This design was run with a modified .lib file in place of the original IHP SG13G2 PDK's. Gate delays, capacitances and power were changed (see the excerpt below), so these are not the results of the original IHP SG13G2. The PDK's .lef, .gds and wire RC files are unchanged.

## src/rtl/reservoir_mem_arbiter.sv

```systemverilog
// Port-B arbiter for the reservoir output memory.
// r0 (reservoir history writer) always wins; r1 (matrix-multiplier reader) and
// r2 (host debug port) share the remaining cycles round-robin. Memory port
// signals are registered, and read returns are steered back to their requester
// through a tag pipeline whose length matches the BRAM read latency.
module reservoir_mem_arbiter #(
  parameter int unsigned ADDR_WIDTH   = 17,
  parameter int unsigned DATA_WIDTH   = 32,
  parameter int unsigned READ_LATENCY = 1
) (
  input  logic                  clk,
  input  logic                  rst,

  // Reservoir writer (write-only, never stalled)
  input  logic                  r0_valid,
  output logic                  r0_ready,
  input  logic [ADDR_WIDTH-1:0] r0_addr,
  input  logic [DATA_WIDTH-1:0] r0_wdata,

  // Matrix-multiplier reader (read-only)
  input  logic                  r1_valid,
  output logic                  r1_ready,
  input  logic [ADDR_WIDTH-1:0] r1_addr,
  output logic                  r1_rvalid,
  output logic [DATA_WIDTH-1:0] r1_rdata,

  // Host debug port (read or write)
  input  logic                  r2_valid,
  output logic                  r2_ready,
  input  logic                  r2_we,
  input  logic [ADDR_WIDTH-1:0] r2_addr,
  input  logic [DATA_WIDTH-1:0] r2_wdata,
  output logic                  r2_rvalid,
  output logic [DATA_WIDTH-1:0] r2_rdata,

  input  logic                  host_block,

  // BRAM port B
  output logic [ADDR_WIDTH-1:0] mem_addr,
  output logic [DATA_WIDTH-1:0] mem_din,
  output logic                  mem_we,
  input  logic [DATA_WIDTH-1:0] mem_dout,

  output logic [15:0]           stall_cnt
);

  // One stage for the registered address plus READ_LATENCY stages inside the BRAM.
  localparam int unsigned TagDepth = 1 + READ_LATENCY;

  // Tag id encoding for read requesters.
  localparam logic IdR1 = 1'b0;
  localparam logic IdR2 = 1'b1;

  logic                  rr_q, rr_d;
  logic                  r2_eligible;
  logic                  grant_r0, grant_r1, grant_r2;
  logic                  any_accept;
  logic                  read_accept;
  logic                  read_id;
  logic                  stall;

  logic [ADDR_WIDTH-1:0] mem_addr_q, mem_addr_d;
  logic [DATA_WIDTH-1:0] mem_din_q, mem_din_d;
  logic                  mem_we_q, mem_we_d;

  logic [TagDepth-1:0]   tag_valid_q, tag_valid_d;
  logic [TagDepth-1:0]   tag_id_q, tag_id_d;
  logic                  tag_out_valid;
  logic                  tag_out_id;

  logic [DATA_WIDTH-1:0] r1_rdata_q, r2_rdata_q;
  logic [15:0]           stall_cnt_q, stall_cnt_d;

  // Combinational grant: r0 first, then the r1/r2 pair resolved by rr on a tie.
  always_comb begin
    r2_eligible = r2_valid && !host_block;
    grant_r0    = r0_valid;
    grant_r1    = !r0_valid && r1_valid && (!r2_eligible || !rr_q);
    grant_r2    = !r0_valid && r2_eligible && (!r1_valid || rr_q);
    any_accept  = grant_r0 || grant_r1 || grant_r2;
    read_accept = grant_r1 || (grant_r2 && !r2_we);
    read_id     = grant_r2 ? IdR2 : IdR1;
    stall       = (r1_valid && !grant_r1) || (r2_valid && !grant_r2);

    // r0 is always accepted outside reset; during reset its request is dropped.
    r0_ready = !rst;
    r1_ready = grant_r1;
    r2_ready = grant_r2;
  end

  // Next-state for the round-robin pointer, memory port, tags and stall counter.
  always_comb begin
    rr_d       = rr_q;
    mem_addr_d = mem_addr_q;
    mem_din_d  = mem_din_q;
    mem_we_d   = 1'b0;

    if (grant_r1) begin
      rr_d = 1'b1;
    end else if (grant_r2) begin
      rr_d = 1'b0;
    end

    if (grant_r0) begin
      mem_addr_d = r0_addr;
      mem_din_d  = r0_wdata;
      mem_we_d   = 1'b1;
    end else if (grant_r1) begin
      // Read-only requester: write data is left untouched.
      mem_addr_d = r1_addr;
    end else if (grant_r2) begin
      mem_addr_d = r2_addr;
      mem_din_d  = r2_wdata;
      mem_we_d   = r2_we;
    end

    tag_valid_d = {tag_valid_q[TagDepth-2:0], read_accept};
    tag_id_d    = {tag_id_q[TagDepth-2:0], read_id};

    stall_cnt_d = stall_cnt_q;
    if (stall && (stall_cnt_q != 16'hFFFF)) begin
      stall_cnt_d = stall_cnt_q + 16'd1;
    end
  end

  // State registers; reset clears everything, so accepts and in-flight reads are discarded.
  always_ff @(posedge clk) begin
    if (rst) begin
      rr_q        <= 1'b0;
      mem_addr_q  <= '0;
      mem_din_q   <= '0;
      mem_we_q    <= 1'b0;
      tag_valid_q <= '0;
      tag_id_q    <= '0;
      stall_cnt_q <= '0;
    end else begin
      rr_q        <= rr_d;
      mem_addr_q  <= mem_addr_d;
      mem_din_q   <= mem_din_d;
      mem_we_q    <= mem_we_d && any_accept;
      tag_valid_q <= tag_valid_d;
      tag_id_q    <= tag_id_d;
      stall_cnt_q <= stall_cnt_d;
    end
  end

  // Tag pipeline output lines up with the BRAM data for the request that issued it.
  always_comb begin
    tag_out_valid = tag_valid_q[TagDepth-1];
    tag_out_id    = tag_id_q[TagDepth-1];
    r1_rvalid     = tag_out_valid && (tag_out_id == IdR1);
    r2_rvalid     = tag_out_valid && (tag_out_id == IdR2);
    r1_rdata      = r1_rvalid ? mem_dout : r1_rdata_q;
    r2_rdata      = r2_rvalid ? mem_dout : r2_rdata_q;
  end

  // Hold registers so each requester keeps its last returned word between pulses.
  always_ff @(posedge clk) begin
    if (rst) begin
      r1_rdata_q <= '0;
      r2_rdata_q <= '0;
    end else begin
      if (r1_rvalid) begin
        r1_rdata_q <= mem_dout;
      end
      if (r2_rvalid) begin
        r2_rdata_q <= mem_dout;
      end
    end
  end

  assign mem_addr  = mem_addr_q;
  assign mem_din   = mem_din_q;
  assign mem_we    = mem_we_q;
  assign stall_cnt = stall_cnt_q;

endmodule

```

## config.mk

```make
export PLATFORM = ihp-sg13g2
export DESIGN_NAME = reservoir_mem_arbiter
export DESIGN_NICKNAME = d
export VERILOG_FILES = /design/src/rtl/reservoir_mem_arbiter.sv
export SDC_FILE = /design/constraint.sdc
export NUM_CORES = 1
export LEC_CHECK = 0
export ABC_AREA = 1
export BUFFER_PORTS_ARGS = -buffer_cell sg13g2_buf_2
export CORE_ASPECT_RATIO = 0.8
export CORE_UTILIZATION = 46
export CTS_CLUSTER_SIZE = 5
export DETAILED_ROUTE_END_ITERATION = 6
export LIB_FILES = /design/modified/sg13g2_stdcell_typ_1p20V_25C.lib
export PLACE_DENSITY = 0.83
export SLEW_MARGIN = 30
export SYNTH_ARGS = -nofsm -noshare
export SYNTH_HDL_FRONTEND = slang
export SYNTH_SLANG_ARGS = --single-unit
```

## constraint.sdc

```tcl
create_clock -name clk -period 1.65 [get_ports clk]
set_input_delay 0.0825 -clock clk [delete_from_list [all_inputs] [get_ports clk]]
set_output_delay 0.0825 -clock clk [all_outputs]
set_load 0.005 [all_outputs]
```

## ihp-sg13g2_excerpts/config.mk

```make
# From ihp-sg13g2/config.mk (excerpt)
# The design's config.mk overrides what is set with ?=.
export DONT_USE_CELLS += \
sg13g2_lgcp_1 \
sg13g2_sighold \
sg13g2_slgcp_1 \
sg13g2_dfrbp_2
export IO_PLACER_V ?= Metal2
export IO_PLACER_H ?= Metal3
export MIN_ROUTING_LAYER    ?= Metal2
export MAX_ROUTING_LAYER    ?= Metal5
```

## ihp-sg13g2_excerpts/tech.lef

```lef
# From ihp-sg13g2/lef/sg13g2_tech.lef (excerpt)
LAYER Metal1
  TYPE ROUTING ;
  DIRECTION HORIZONTAL ;
  PITCH 0.42 ;
  WIDTH 0.16 ;
END Metal1
LAYER Metal2
  TYPE ROUTING ;
  DIRECTION VERTICAL ;
  PITCH 0.48 ;
  WIDTH 0.20 ;
END Metal2
LAYER Metal3
  TYPE ROUTING ;
  DIRECTION HORIZONTAL ;
  PITCH 0.42 ;
  WIDTH 0.20 ;
END Metal3
LAYER Metal4
  TYPE ROUTING ;
  DIRECTION VERTICAL ;
  PITCH 0.48 ;
  WIDTH 0.20 ;
END Metal4
LAYER Metal5
  TYPE ROUTING ;
  DIRECTION HORIZONTAL ;
  PITCH 0.42 ;
  WIDTH 0.20 ;
END Metal5
# From ihp-sg13g2/lef/sg13g2_stdcell.lef (excerpt)
SITE CoreSite
  CLASS CORE ;
  SIZE 0.48 BY 3.78 ;
END CoreSite
```

## ihp-sg13g2_excerpts/setRC.tcl

```tcl
# From ihp-sg13g2/setRC.tcl (excerpt)
# kohm/um and pF/um, for estimates until the routed wires are extracted.
set_layer_rc -layer Metal2 -resistance 2.53519E-03 -capacitance 1.69121E-04
set_layer_rc -layer Metal3 -resistance 1.54329E-03 -capacitance 1.82832E-04
set_layer_rc -layer Metal4 -resistance 6.31424E-04 -capacitance 1.66454E-04
set_layer_rc -layer Metal5 -resistance 6.84051E-04 -capacitance 8.57431E-05
set_wire_rc -signal -resistance 2.07259E-03 -capacitance 1.73072E-04
set_wire_rc -clock -resistance 2.48603E-03 -capacitance 1.44812E-04
```

## ihp-sg13g2_excerpts/modified/cells.lib

```liberty
/* Modified .lib (not the original IHP SG13G2 values) */
/* An excerpt, not the whole library; the values are the modified ones that the flow read. Cells:
   for some kinds of gate, the type with the most total area after synthesis of the first run. It
   also covers part of the worst setup path after synthesis of the first run. Some of that path's
   arcs have their delay table, with only the index points near the path's slews and loads. Further
   tables are examples, with their first few index points only. Other cells, attributes and tables
   are omitted. */
/* /design/modified/sg13g2_stdcell_typ_1p20V_25C.lib (modified) */
library (sg13g2_stdcell_typ_1p20V_25C) {
  delay_model : table_lookup;
  capacitive_load_unit (1,pf);
  leakage_power_unit : "1pW";
  time_unit : "1ns";
  voltage_unit : "1V";
  nom_voltage : 1.2;
  power_lut_template (POWER_7x7ds1) {
    variable_1 : input_transition_time;
    variable_2 : total_output_net_capacitance;
  }
  lu_table_template (TIMING_DELAY_7x7ds1) {
    variable_1 : input_net_transition;
    variable_2 : total_output_net_capacitance;
  }
  power_lut_template (passive_POWER_7x1ds1) {
    variable_1 : input_transition_time;
  }
  cell (sg13g2_a21o_1) {
    area : 12.7008;
    cell_leakage_power : 177.292;
    pin (X) {
      direction : "output";
      function : "((A1*A2)+B1)";
      max_capacitance : 0.3;
      timing () {
        related_pin : "A1";
        timing_sense : positive_unate;
        timing_type : combinational;
        cell_rise (TIMING_DELAY_7x7ds1) {
          index_1 ("0.0186, 0.0966, 0.174");
          index_2 ("0.001, 0.0234, 0.039");
          values ( \
            "0.101769, 0.19084, 0.246296", \
            "0.14697, 0.236198, 0.291628", \
            "0.179004, 0.269648, 0.32512" \
          );
        }
      }
    }
    pin (A1) {
      direction : "input";
      capacitance : 0.00301651;
    }
    pin (A2) {
      direction : "input";
      capacitance : 0.00311615;
    }
    pin (B1) {
      direction : "input";
      capacitance : 0.00292111;
    }
  }
  cell (sg13g2_buf_1) {
    area : 7.2576;
    cell_leakage_power : 126.865;
    pin (X) {
      direction : "output";
      function : "A";
      max_capacitance : 0.3;
      timing () {
        related_pin : "A";
        timing_sense : positive_unate;
        timing_type : combinational;
        cell_rise (TIMING_DELAY_7x7ds1) {
          index_1 ("0.0186, 0.0966, 0.174");
          index_2 ("0.001, 0.0234");
          values ( \
            "0.0621261, 0.144144", \
            "0.103718, 0.186535", \
            "0.129735, 0.213474" \
          );
        }
      }
    }
    pin (A) {
      direction : "input";
      capacitance : 0.00271607;
    }
  }
  cell (sg13g2_dfrbpq_1) {
    area : 48.9888;
    cell_leakage_power : 525.831;
    pin (Q) {
      direction : "output";
      function : "IQ";
      max_capacitance : 0.3;
      timing () {
        related_pin : "CLK";
        timing_sense : non_unate;
        timing_type : rising_edge;
        cell_rise (TIMING_DELAY_7x7ds1) {
          index_1 ("0.0186, 0.0966, 0.174");
          index_2 ("0.001, 0.0234");
          values ( \
            "0.198516, 0.281376", \
            "0.246231, 0.329822", \
            "0.278831, 0.362268" \
          );
        }
      }
    }
    pin (CLK) {
      direction : "input";
      capacitance : 0.00307434;
      internal_power () {
        rise_power (passive_POWER_7x1ds1) {
          index_1 ("0.0186, 0.0966, 0.174");
          values ( \
            "0.00817463, 0.00788877, 0.00790831" \
          );
        }
      }
    }
    pin (D) {
      direction : "input";
      capacitance : 0.00157578;
    }
    pin (RESET_B) {
      direction : "input";
      capacitance : 0.00564619;
    }
    ff (IQ,IQN) {
      clear : "RESET_B'";
      clocked_on : "CLK";
      next_state : "D";
    }
  }
  cell (sg13g2_inv_1) {
    area : 5.4432;
    cell_leakage_power : 63.0032;
    pin (Y) {
      direction : "output";
      function : "!(A)";
      max_capacitance : 0.3;
      internal_power () {
        related_pin : "A";
        rise_power (POWER_7x7ds1) {
          index_1 ("0.0186, 0.0966, 0.174");
          index_2 ("0.001, 0.0234, 0.039");
          values ( \
            "0.000956573, 0.00123009, 0.00122633", \
            "0.00095629, 0.00107784, 0.00112613", \
            "0.00107188, 0.00104274, 0.00107192" \
          );
        }
      }
    }
    pin (A) {
      direction : "input";
      capacitance : 0.00361299;
    }
  }
  cell (sg13g2_inv_2) {
    area : 7.2576;
    pin (Y) {
      direction : "output";
      function : "!(A)";
      max_capacitance : 0.6;
      timing () {
        related_pin : "A";
        timing_sense : negative_unate;
        timing_type : combinational;
        cell_fall (TIMING_DELAY_7x7ds1) {
          index_1 ("0.0186, 0.0966");
          index_2 ("0.001, 0.0468");
          values ( \
            "0.0238779, 0.0989003", \
            "0.047221, 0.161804" \
          );
        }
      }
    }
    pin (A) {
      direction : "input";
      capacitance : 0.00715035;
    }
  }
  cell (sg13g2_nand2_1) {
    area : 7.2576;
    cell_leakage_power : 108.057;
    pin (Y) {
      direction : "output";
      function : "!(A*B)";
      max_capacitance : 0.3;
      timing () {
        related_pin : "A";
        timing_sense : negative_unate;
        timing_type : combinational;
        cell_fall (TIMING_DELAY_7x7ds1) {
          index_1 ("0.0186, 0.0966");
          index_2 ("0.001, 0.0234");
          values ( \
            "0.0292448, 0.120418", \
            "0.0513433, 0.160631" \
          );
        }
      }
      internal_power () {
        related_pin : "B";
        rise_power (POWER_7x7ds1) {
          index_1 ("0.0186, 0.0966");
          index_2 ("0.001, 0.0234, 0.039");
          values ( \
            "0.00168797, 0.00181564, 0.00179428", \
            "0.00155596, 0.00169785, 0.00170234" \
          );
        }
      }
    }
    pin (A) {
      direction : "input";
      capacitance : 0.00320338;
    }
    pin (B) {
      direction : "input";
      capacitance : 0.00330571;
    }
  }
  cell (sg13g2_nand2_2) {
    area : 10.8864;
    pin (Y) {
      direction : "output";
      function : "!(A*B)";
      max_capacitance : 0.6;
      timing () {
        related_pin : "A";
        timing_sense : negative_unate;
        timing_type : combinational;
        cell_rise (TIMING_DELAY_7x7ds1) {
          index_1 ("0.0186, 0.0966, 0.174");
          index_2 ("0.001, 0.0468");
          values ( \
            "0.0198315, 0.0840923", \
            "0.0378027, 0.125471", \
            "0.0464861, 0.158074" \
          );
        }
      }
    }
    pin (A) {
      direction : "input";
      capacitance : 0.0062067;
    }
    pin (B) {
      direction : "input";
      capacitance : 0.00634157;
    }
  }
  cell (sg13g2_nand3_1) {
    area : 9.072;
    pin (Y) {
      direction : "output";
      function : "!(A*B*C)";
      max_capacitance : 0.3;
      timing () {
        related_pin : "A";
        timing_sense : negative_unate;
        timing_type : combinational;
        cell_rise (TIMING_DELAY_7x7ds1) {
          index_1 ("0.0186, 0.0966, 0.174");
          index_2 ("0.001, 0.0234, 0.039");
          values ( \
            "0.02485, 0.0867056, 0.128647", \
            "0.0478154, 0.128397, 0.171687", \
            "0.0592112, 0.161527, 0.209806" \
          );
        }
      }
    }
    pin (A) {
      direction : "input";
      capacitance : 0.00319654;
    }
    pin (B) {
      direction : "input";
      capacitance : 0.00334053;
    }
    pin (C) {
      direction : "input";
      capacitance : 0.00330688;
    }
  }
  cell (sg13g2_nand4_1) {
    area : 10.8864;
    pin (Y) {
      direction : "output";
      function : "!(A*B*C*D)";
      max_capacitance : 0.3;
      timing () {
        related_pin : "A";
        timing_sense : negative_unate;
        timing_type : combinational;
        cell_fall (TIMING_DELAY_7x7ds1) {
          index_1 ("0.0966, 0.174");
          index_2 ("0.001, 0.0234");
          values ( \
            "0.0807853, 0.261416", \
            "0.0986519, 0.293663" \
          );
        }
      }
    }
    pin (A) {
      direction : "input";
      capacitance : 0.00318684;
    }
    pin (B) {
      direction : "input";
      capacitance : 0.00334148;
    }
    pin (C) {
      direction : "input";
      capacitance : 0.00336227;
    }
    pin (D) {
      direction : "input";
      capacitance : 0.00332927;
    }
  }
  cell (sg13g2_nor2b_2) {
    area : 12.7008;
    cell_leakage_power : 170.844;
    pin (Y) {
      direction : "output";
      function : "!(A+!B_N)";
      max_capacitance : 0.6;
      timing () {
        related_pin : "A";
        timing_sense : negative_unate;
        timing_type : combinational;
        cell_rise (TIMING_DELAY_7x7ds1) {
          index_1 ("0.0186, 0.0966, 0.174, 0.3294");
          index_2 ("0.001, 0.0468");
          values ( \
            "0.0442395, 0.240362", \
            "0.0738796, 0.29123", \
            "0.0888526, 0.339584", \
            "0.109658, 0.422876" \
          );
        }
      }
    }
    pin (A) {
      direction : "input";
      capacitance : 0.00657911;
    }
    pin (B_N) {
      direction : "input";
      capacitance : 0.00310935;
    }
  }
  cell (sg13g2_o21ai_1) {
    area : 9.072;
    cell_leakage_power : 124.107;
    pin (Y) {
      direction : "output";
      function : "!((A1+A2)*B1)";
      max_capacitance : 0.3;
      timing () {
        related_pin : "A1";
        timing_sense : negative_unate;
        timing_type : combinational;
        cell_rise (TIMING_DELAY_7x7ds1) {
          index_1 ("0.0186, 0.0966, 0.174");
          index_2 ("0.001, 0.0234, 0.039");
          values ( \
            "0.0688467, 0.230336, 0.340914", \
            "0.0982087, 0.263713, 0.374582", \
            "0.117301, 0.292278, 0.403553" \
          );
        }
      }
    }
    pin (A1) {
      direction : "input";
      capacitance : 0.00354013;
    }
    pin (A2) {
      direction : "input";
      capacitance : 0.00350763;
    }
    pin (B1) {
      direction : "input";
      capacitance : 0.00337011;
    }
  }
  cell (sg13g2_tiehi) {
    area : 7.2576;
    cell_leakage_power : 54.0015;
    pin (L_HI) {
      direction : "output";
      function : "1";
    }
  }
  cell (sg13g2_xnor2_1) {
    area : 14.5152;
    cell_leakage_power : 171.395;
    pin (Y) {
      direction : "output";
      function : "!(A^B)";
      max_capacitance : 0.3;
      timing () {
        related_pin : "A";
        timing_sense : non_unate;
        timing_type : combinational;
        cell_rise (TIMING_DELAY_7x7ds1) {
          index_1 ("0.0186, 0.0966");
          index_2 ("0.001, 0.0234");
          values ( \
            "0.0766985, 0.262845", \
            "0.115532, 0.308202" \
          );
        }
      }
    }
    pin (A) {
      direction : "input";
      capacitance : 0.00567801;
    }
    pin (B) {
      direction : "input";
      capacitance : 0.00513919;
    }
  }
}
```

(results with the modified .lib)
**The excerpt's cells in the synthesized netlist of the first run**

Instances and area:

| cell | number | area of all instances (sq um) |
|---|---|---|
| dfrbpq_1 | 135 | 6613.5 |
| nand2_1 | 265 | 1923.3 |
| nand3_1 | 138 | 1251.9 |
| inv_1 | 194 | 1056.0 |
| o21ai_1 | 73 | 662.3 |
| buf_1 | 46 | 333.8 |
| xnor2_1 | 7 | 101.6 |
| nand2_2 | 7 | 76.2 |
| nand4_1 | 7 | 76.2 |
| nor2b_2 | 4 | 50.8 |
| inv_2 | 6 | 43.5 |
| a21o_1 | 1 | 12.7 |
| tiehi | 1 | 7.3 |
| types not in the excerpt (6) | 87 | 820.1 |
| all cells | 971 | 13029.2 |

**Slew, load and delay along the worst setup path after synthesis of the first run**

No wires, ideal clock.

- Path kind: reg-to-reg
- Launch clock arrival: 0.0000 ns

Arcs:

| cell | timing arc | edge in and out | input slew (ns) | load (pF) | cell delay (ns) | output arrival (ns) |
|---|---|---|---|---|---|---|
| dfrbpq_1 | CLK -> Q | rise -> rise | 0.0000 | 0.0218 | 0.2640 | 0.2640 |
| nand4_1 | A -> Y | rise -> fall | 0.1233 | 0.0147 | 0.2002 | 0.4642 |
| nor2b_2 | A -> Y | fall -> rise | 0.1956 | 0.0121 | 0.1544 | 0.6186 |
| nand4_1 | A -> Y | rise -> fall | 0.1352 | 0.0147 | 0.2043 | 0.8229 |
| nor2b_2 | A -> Y | fall -> rise | 0.1971 | 0.0116 | 0.1523 | 0.9752 |
| nand4_1 | A -> Y | rise -> fall | 0.1331 | 0.0115 | 0.1772 | 1.1524 |
| nor2b_2 | A -> Y | fall -> rise | 0.1669 | 0.0065 | 0.1171 | 1.2695 |
| nand4_1 | A -> Y | rise -> fall | 0.0993 | 0.0126 | 0.1754 | 1.4449 |
| nand3_1 | A -> Y | fall -> rise | 0.1729 | 0.0032 | 0.0693 | 1.5142 |
| nand2_1 | A -> Y | rise -> fall | 0.0555 | 0.0061 | 0.0624 | 1.5766 |
| nand2_2 | A -> Y | fall -> rise | 0.0513 | 0.0073 | 0.0375 | 1.6142 |
| inv_2 | A -> Y | rise -> fall | 0.0320 | 0.0016 | 0.0289 | 1.6431 |

- Data arrival time: 1.6431 ns
- Required time: 1.5024 ns
- Slack: -0.1407 ns

(results with the modified .lib)
==> metrics.csv, run 1 <==
metric,value,unit
drtPass1Iterations,5,
synth_top_flop_cell,dfrbpq_1,
skew,0.0104,ns
fin_nets,1856,
worstPathMaxFanout,4,
arrival,2.53,ns
cts_max_level,5,
critPathBufInv,2,
rows,39,
period_needed,2.17,ns
antenna_left,0,
grt_overflow_total,0,
maxCapViolations,0,
yosysMostFrequentCell,nand2_1,
start_kind,flop,
ir_drop,5.56,mV
netlist-cell-type-count,19,
end_kind,flop,
wl,49400,um
criticalPathCategory,flop to flop,
yosys.area.top_type,dfrbpq_1,
yosysSeqAreaShare,50.8,%
cp_cell_sequence,buf_1 -> nand4_1 -> nor2b_2 -> nand4_1 -> nor2b_2 -> nand4_1 -> nor2b_2 -> nand4_1 -> nand3_1 -> nand2_1 -> nand2_2 -> inv_2,
fmax,462,MHz
cts.reportedPaths.clkPinSlew,0.03,ns
fin_crit_sh,131,%
netlist_top_cells_count,"265 x nand2_1, 194 x inv_1, 138 x nand3_1",
drc_errors,0,
ys_ff_latch,135,
synth.avg_cell_area,13.4,um^2
placed_area,17100,um^2
cpMostUsedCell,nand4_1,
drtIter0Drc,1048,
holdWs,0.0609,ns
drive_gt1_share,25.6,%
netlist_instances,971,
finalHoldViolCount,0,
syn_to_final_growth,69.9,%
dpl.cell_count,1453,
antenna_cells,0,
multi_input_area,4930,um^2
port_buffers,288,
cts-root-buf,buf_8,
yosysTopAreaCellShare,50.8,%
vias,9700,
critPathRequiredTime,2.02,ns
grt_pass1_wl,65400,um
cts_tree,built,
relSlewSlack,85.3,%
fin_cells,1708,
clk_latency,0.51,ns
syn_area,13000,um^2
die_area,41400,um^2
wl_per_cell,28.9,um
pwr_density_cell,371,nW/um^2
core_region_area,27700,um^2
seq_area,6620,um^2
via_per_inst,5.68,
setup_viol,30,
violations,"max-fanout violations, negative setup slack",
hp-class,input pin to flop,
io_pins,289,
grt_max_degree,17,
initial_core_util,47.1,%
synthTopCellsByArea,"dfrbpq_1 51%, nand2_1 15%, nand3_1 9.6%",
fp.dieW,223,um
fillers,937,
outcome,"complete, but fails checks",
max_stage_delay,0.30,ns
die_h,186,um
slowest_stage,nand4_1,
pre_cts_slack,-0.239,ns
slew_violations,0,
numCtsBuffers,49,
p_leak,618,nW
dpl.hpwl,26500,um
fin_area,22100,um^2
setup_ws,-0.516,ns
drv_fanout,1,
yosys_warnings,1,
antenna_found_initial,0,
rsz0062_at_grt,true,
clk_path_buf_depth,3,
num_tap_cells,0,
worst_pin_slew,0.368,ns
grt.total_usage,14.0,%
crit_family,simple AND/OR/NAND/NOR gates,
place_congestion,0.611,
grt_pass1_vias,8836,
cts_sinks,135,
-- registers in the layout, indices dropped and copies added (netlist names) --
name         count
r1_rdata_q      32
r2_rdata_q      32
tag_valid_q      2
rr_q             1
tag_id_q         2
mem_we           1
mem_addr        17
mem_din         32
stall_cnt       16
-- tightest hold or removal path, cell delays in order --
cell      delay (ns)
buf_2           0.08
nand2b_1        0.10
nand3_1         0.05
inv_1           0.05
o21ai_1         0.11
inv_1           0.05
-- what timing repair did --
| action | 4_1_cts | 5_1_grt |
|---|---|---|
| resized for setup | 15 | 86 |
| setup endpoints to repair | 76 | 79 |
| pin swaps | 11 | 36 |
| hold buffers | 148 | 0 |
| hold endpoints to repair | 108 | 0 |
| setup buffers | 16 | 37 |
-- metrics by stage --
step           power (mW)  TNS [ns]  util [%]
2_1_floorplan        3.85     -1.16         -
3_3_place_gp         4.17    -0.652      61.8
3_5_place_dp         4.19     -2.83      61.8
4_1_cts              8.02     -3.30      76.9
5_1_grt              8.48    -11.44      80.0
6_report             8.21     -6.95      80.0
-- kinds of logic after synthesis --
kind of cell | Yosys count | synth area share, %
AOI/OAI and AO/OA | 74 | 5.18
xor gates and xnor gates | 7 | 0.780
DFF | 135 | 50.8
and+or+nand+nor | 501 | 31.5
buffers and inverters | 253 | 11.8
other | 1 | 0.0557
-- final cells by class --
type / count / area share, %
inverters: 200 / 5.01
flip-flops and latches: 135 / 29.9
tie cells: 135 / 4.42
repair buffers: 599 / 31.3
clock buffers: 57 / 7.11
multi-input cells: 582 / 22.3
-- path summary, 6_finish.rpt --
| kind | startpoint | end | slack [ns] | cells past startpoint |
|---|---|---|---|---|
| min | r1_addr[4] | mem_addr[4] | 0.06 | 6 |
| min reg2reg | tag_valid_q[0] | tag_valid_q[1] | 0.33 | 2 |
| max reg2reg | stall_cnt[1] | stall_cnt[10] | -0.52 | 12 |
| max | stall_cnt[1] | stall_cnt[10] | -0.52 | 12 |
-- power by group --
group | internal [mW] | switching, mW | total (mW)
registers | 3.40 | 0.0655 | 3.46
clock network | 2.30 | 1.38 | 3.67
logic | 0.472 | 0.606 | 1.08
-- layout by cell type (no fill, tap or decap), drive strengths merged --
| cell | count |
|---|---|
| nor2b | 4 |
| tiehi | 135 |
| nand2 | 272 |
| nand3 | 138 |
| o21ai | 73 |
| inv | 200 |
| nor3 | 1 |
| dlygate4sd3 | 148 |
| nand4 | 7 |
| a21o | 1 |
| nand2b | 77 |
| dfrbpq | 135 |
| buf | 508 |
| xnor2 | 7 |
| nor2 | 2 |
-- routing by layer --
| metal | global-route usage [%] | vias to the layer above | routed length (um) |
|---|---|---|---|
| Metal3 | 20.4 | 865 | 19200 |
| Metal2 | 35.0 | 4418 | 23500 |
| Metal1 | - | 4383 | - |
| Metal5 | 0 | - | 165 |
| Metal4 | 2.33 | 34 | 6570 |
No activity file was read; power rests on OpenSTA's default activity.
==> run 2: changes to the inputs <==
--- a/config.mk
+++ b/config.mk
@@ -14,4 +14,5 @@
 export LIB_FILES = /design/modified/sg13g2_stdcell_typ_1p20V_25C.lib
 export PLACE_DENSITY = 0.83
+export RECOVER_POWER = 50
 export SLEW_MARGIN = 30
 export SYNTH_ARGS = -nofsm -noshare
==> constraint.sdc (replaced) <==
create_clock -name clk -period 1.65 [get_ports clk]
set_input_delay 0.0825 -clock clk [delete_from_list [all_inputs] [get_ports clk]]
set_output_delay 0.0825 -clock clk [all_outputs]
set_load 0.1 [all_outputs]
(results with the modified .lib)
==> run 2 against run 1 <==
The run still ends with max-fanout violations, negative setup slack unresolved. Clock skew increased by 0.0021 ns. Total power increased by 8.8%. Count of clock-buffer cells in the layout increased by 1. Sequential power about the same. Fmax increased by 4.8%. Sequential cell count unchanged. Worst setup slack improved by 0.099 ns. Final cell count increased by 4.9%. Critical path type unchanged. Largest cell class unchanged.
==> metrics.csv, run 2 (synthesis gave the netlist of run 1 again) <==
metric,value,unit
drc_errors,0,
syn_to_final_growth,86.2,%
die_area,41400,um^2
slew_violations,0,
port_buffers,288,
core_region_area,27700,um^2
rsz0062_at_grt,true,
drv_fanout,1,
skew,0.0125,ns
regToRegStartpoint,stall_cnt[0],
start_kind,flop,
grt_pass1_vias,9489,
grt_max_degree,17,
place_congestion,0.607,
metal4WireLength,9690,um
tns,-23.34,ns
antenna_left,0,
cts_sinks,135,
fp.dieW,223,um
clk_path_buf_depth,3,
fillers,808,
maxCapViolations,0,
grt_pass1_wl,74000,um
setup.worst_path.start,stall_cnt[0],
worst_pin_slew,0.586,ns
outcome,"complete, but fails checks",
holdPathStages,6,
finalHoldViolCount,0,
sw_frac_of_total,30.1,%
fmax,484,MHz
vias,10527,
relSlewSlack,76.6,%
cts_tree,built,
critPathRequiredTime,2.01,ns
rows,39,
fin_crit_sh,125,%
antenna_cells,0,
timing.reg2reg.worst_path_depth,13,
ir_drop,7.45,mV
hp-class,input pin to flop,
cts.reportedPaths.clkPinSlew,0.03,ns
wl,55900,um
setup_viol,111,
initial_core_util,47.1,%
num_tap_cells,0,
dpl.hpwl,27200,um
via_per_inst,5.88,
setup_ws,-0.417,ns
drtPass1Iterations,5,
drtIter0Drc,1139,
cts_max_level,5,
power_frac_clock,42.2,%
arrival,2.43,ns
cts-root-buf,buf_8,
most-common-layout-cells,"250 x nand2_1, 228 x buf_1, 210 x buf_2, 185 x inv_1, 141 x dlygate4sd3_1",
grt.total_usage,16.2,%
worstPathMaxFanout,7,
drive_gt1_share,23.4,%
die_h,186,um
period_needed,2.07,ns
final_common_cell,nand2_1,
metal3_length,17700,um
numCtsBuffers,49,
wl_per_cell,31.2,um
p_leak,569,nW
clk_latency,0.52,ns
criticalPathCategory,flop to flop,
antenna_found_initial,0,
net-switching-power,2.69,mW
wl_metal2,28300,um
end_kind,flop,
grt_overflow_total,0,
pwr-share-comb,19.1,%
fin_nets,1938,
p_int,6.25,mW
violations,"max-fanout violations, negative setup slack",
holdWs,0.0564,ns
worstHoldStart,mem_dout[4],
io_pins,289,
power_frac_seq,38.7,%
pwr_density_cell,368,nW/um^2
[run 2: cell types whose count changed in the layout (fill, tap and decap cells not counted), moves of 3 or more]
| cell | change |
|---|---|
| dlygate4sd3_1 | -7 |
| inv_1 | -5 |
| inv_2 | +3 |
| buf_2 | -102 |
| buf_16 | +25 |
| buf_4 | +6 |
| buf_1 | +116 |
| buf_8 | +45 |
[run 2: final timing paths]
check | slack [ns] | endpoint
worst max-delay path | -0.42 | stall_cnt[6]
worst min-delay path | 0.06 | r1_rdata_q[4]
worst max register to register | -0.42 | stall_cnt[6]
worst min register to register | 0.33 | tag_valid_q[1]
[run 2: timing repair]
action | 4_1_cts | 5_1_grt
pin swaps | 51 | 63
endpoints found under the hold margin | 84 | 0
setup buffers | 108 | 84
hold buffers | 141 | 0
resized for setup | 175 | 104
setup endpoints to repair | 82 | 143
[run 2: power groups by stage]
stage	registers [mW]	logic [mW]	clock network [mW]
floorplan	3.86	0.518	0
detailed placement	3.48	1.30	0
CTS	3.45	1.55	3.68
finish	3.46	1.71	3.77
global placement	3.47	1.28	0
global route	3.46	1.79	3.93
[run 2: critical path: stages, from the launching register on]
cell,delay (ns)
dfrbpq_2,0.25
nand3_1,0.12
nor2_2,0.13
nand4_1,0.18
nor2_1,0.15
nand4_1,0.19
nor2b_2,0.14
nand4_1,0.17
nand2_2,0.14
nand2_2,0.11
buf_8,0.14
nand2_2,0.03
nand3_1,0.08
inv_1,0.07
[run 2: through the flow]
step	area (um^2)	utilization [%]	total power [mW]	setup slack (ns)	cells
floorplan	14300	-	4.38	-0.402	1105
global placement	17800	64.4	4.75	-0.102	1452
detailed placement	17800	64.5	4.78	-0.256	1455
CTS	23800	86.0	8.68	-0.369	1760
global route	24300	87.7	9.18	-0.596	1791
finish	24300	87.7	8.94	-0.417	1791
[run 2: layout make-up]
type	count	area, um^2	area share [%]
repair buffers	681	9000	37.1
tie cells	135	980	4.04
inverters	200	1130	4.67
clock buffers	58	1580	6.52
flip-flops and latches	135	6630	27.3
multi-input cells	582	4940	20.3
[run 2: metal layers]
| metal | track usage, % | up-vias | part of all wire, % |
|---|---|---|---|
| Metal1 | - | 4542 | - |
| Metal2 | 44.7 | 4909 | 51 |
| Metal3 | 18.3 | 1048 | 32 |
| Metal4 | 5.28 | 28 | 17 |
| Metal5 | 0 | - | 0.27 |
==> run 3: changes to the inputs <==
CORE_ASPECT_RATIO = 0.5   (was 0.8)
GPL_TIMING_DRIVEN = 1   (was default)
PLACE_DENSITY = 0.88   (was 0.83)
(results with the modified .lib)
==> run 3 against run 2 <==
Worst setup slack worse by 0.23 ns. Critical path depth down 1. Count of clock-buffer cells in the layout rose by 1. Global-route usage increased by 0.62 points. Combinational power grew 3%. Clock power is 5% higher. Largest power group unchanged. Sequential share of layout area fell by 0.083 points. Design area grew 0.36%. Via count is 8.5% higher. Hold slack got worse by 0.085 ns. Critical path type unchanged. The flow finishes with violations (negative hold slack, max-fanout violations, negative setup slack). First-iteration DRC count grew 42%. Sequential cell count unchanged.
==> metrics.csv, run 3 (synthesis gave the netlist of run 1 again) <==
metric,value,unit
grtUsagemetal2,46.4,%
rsz0062_at_grt,true,
grt_pass1_wl,79500,um
criticalPathCategory,flop to flop,
critPathRequiredTime,2.01,ns
core_region_area,27800,um^2
violations,"negative hold slack, max-fanout violations, negative setup slack",
fmax,436,MHz
grt_util_metal3,16.8,%
place_congestion,0.552,
drtIter0Drc,1617,
slew_violations,0,
grt_overflow_total,0,
start_kind,flop,
rows,31,
hp-class,input pin to flop,
cts_sinks,135,
most-common-layout-cells,"239 x buf_1, 237 x nand2_1, 198 x buf_2, 178 x inv_1, 138 x nand3_1",
clk_latency,0.53,ns
port_buffers,288,
period_needed,2.29,ns
fin_nets,1939,
wl_metal2,30000,um
cts_tree,built,
pwr_density_cell,376,nW/um^2
fillers,693,
skew,0.0201,ns
setup_viol,172,
die_area,42000,um^2
antenna_left,0,
grt.total_usage,16.8,%
worst_pin_slew,0.614,ns
ir_drop,15.0,mV
antenna_found_initial,0,
via_per_inst,6.37,
grt_pass1_vias,10054,
cts_max_level,5,
wl_per_cell,36.7,um
metal4WireLength,16200,um
holdWs,-0.0287,ns
cts-root-buf,buf_8,
initial_core_util,46.8,%
clk_path_buf_depth,3,
setup_ws,-0.644,ns
arrival,2.66,ns
drc_errors,0,
grt_max_degree,17,
dpl.hpwl,27700,um
numCtsBuffers,49,
io_pins,289,
metal3_length,19300,um
gr-usage-metal4,8.22,%
drv_fanout,1,
p_leak,597,nW
final_common_cell,buf_1,
worstPathMaxFanout,8,
fin_cells,1793,
fin_crit_sh,139,%
antenna_cells,0,
grt.busiest_layer,Metal2,
drtPass1Iterations,5,
dpl.cell_count,1456,
relSlewSlack,75.5,%
fp.dieW,273,um
maxCapViolations,0,
cts.reportedPaths.clkPinSlew,0.04,ns
wl,65900,um
end_kind,flop,
finalHoldViolCount,1,
syn_to_final_growth,86.9,%
drive_gt1_share,24.5,%
outcome,"complete, but fails checks",
vias,11421,
die_h,154,um
pre_cts_slack,-0.227,ns
num_tap_cells,0,
run 3: cell types whose count changed in the layout (fill, tap and decap cells not counted), sizes merged:
cell	before	now
dlygate4sd2	0	1
dlygate4sd3	141	133
buf	598	607
run 3: repair_timing:
item | 4_1_cts | 5_1_grt
setup buffers | 125 | 73
endpoints found under the setup margin | 81 | 144
gates cloned | 0 | 0
endpoints found under the hold margin | 70 | 0
resized for setup | 181 | 115
pin swaps | 52 | 60
hold buffers | 135 | 0
run 3: final cells by class:
class / count / area, um^2 / area share [%]
inverter: 200 / 1140 / 4.67
clock buffer: 59 / 1590 / 6.53
timing repair buffer: 682 / 9030 / 37.1
sequential: 135 / 6630 / 27.2
tie: 135 / 980 / 4.02
multi-input combinational: 582 / 4990 / 20.5
run 3: worst max-delay path, stage by stage, from the launching register on:
cell and delay [ns]:
dfrbpq_2 0.25, nand3_1 0.14, nor2_2 0.12, nand4_1 0.18
nor2_2 0.13, nand4_1 0.25, nor2b_2 0.19, nand4_1 0.21
nand2_2 0.13, buf_2 0.22, nand3_1 0.15, nand3_1 0.10
inv_1 0.09
run 3: per-stage QoR:
stage | power, mW | utilization [%] | area, um^2 | TNS, ns
finish | 9.17 | 87.4 | 24300 | -44.59
global route | 9.35 | 87.4 | 24300 | -56.40
CTS | 8.70 | 85.0 | 23700 | -9.41
detailed placement | 4.76 | 63.2 | 17600 | -2.84
global placement | 4.72 | 63.2 | 17600 | -0.897
floorplan | 4.38 | - | 14300 | -11.05
run 3: layer usage:
| metal | share of wire, % | vias up |
|---|---|---|
| Metal5 | 0.52 | - |
| Metal4 | 25 | 76 |
| Metal3 | 29 | 1574 |
| Metal2 | 46 | 5220 |
| Metal1 | - | 4551 |
run 3: where the power goes:
part | internal (mW) | switching, mW
clock network | 2.31 | 1.64
registers | 3.40 | 0.0616
logic | 0.530 | 1.23
run 3: path summary, 6_finish.rpt:
check	startpoint	to	slack, ns	cells after the start
hold / removal	r2_wdata[10]	mem_din[10]	-0.03	5
setup / recovery	stall_cnt[0]	stall_cnt[3]	-0.64	12
setup reg to reg	stall_cnt[0]	stall_cnt[3]	-0.64	12
hold reg to reg	tag_id_q[0]	tag_id_q[1]	0.36	2
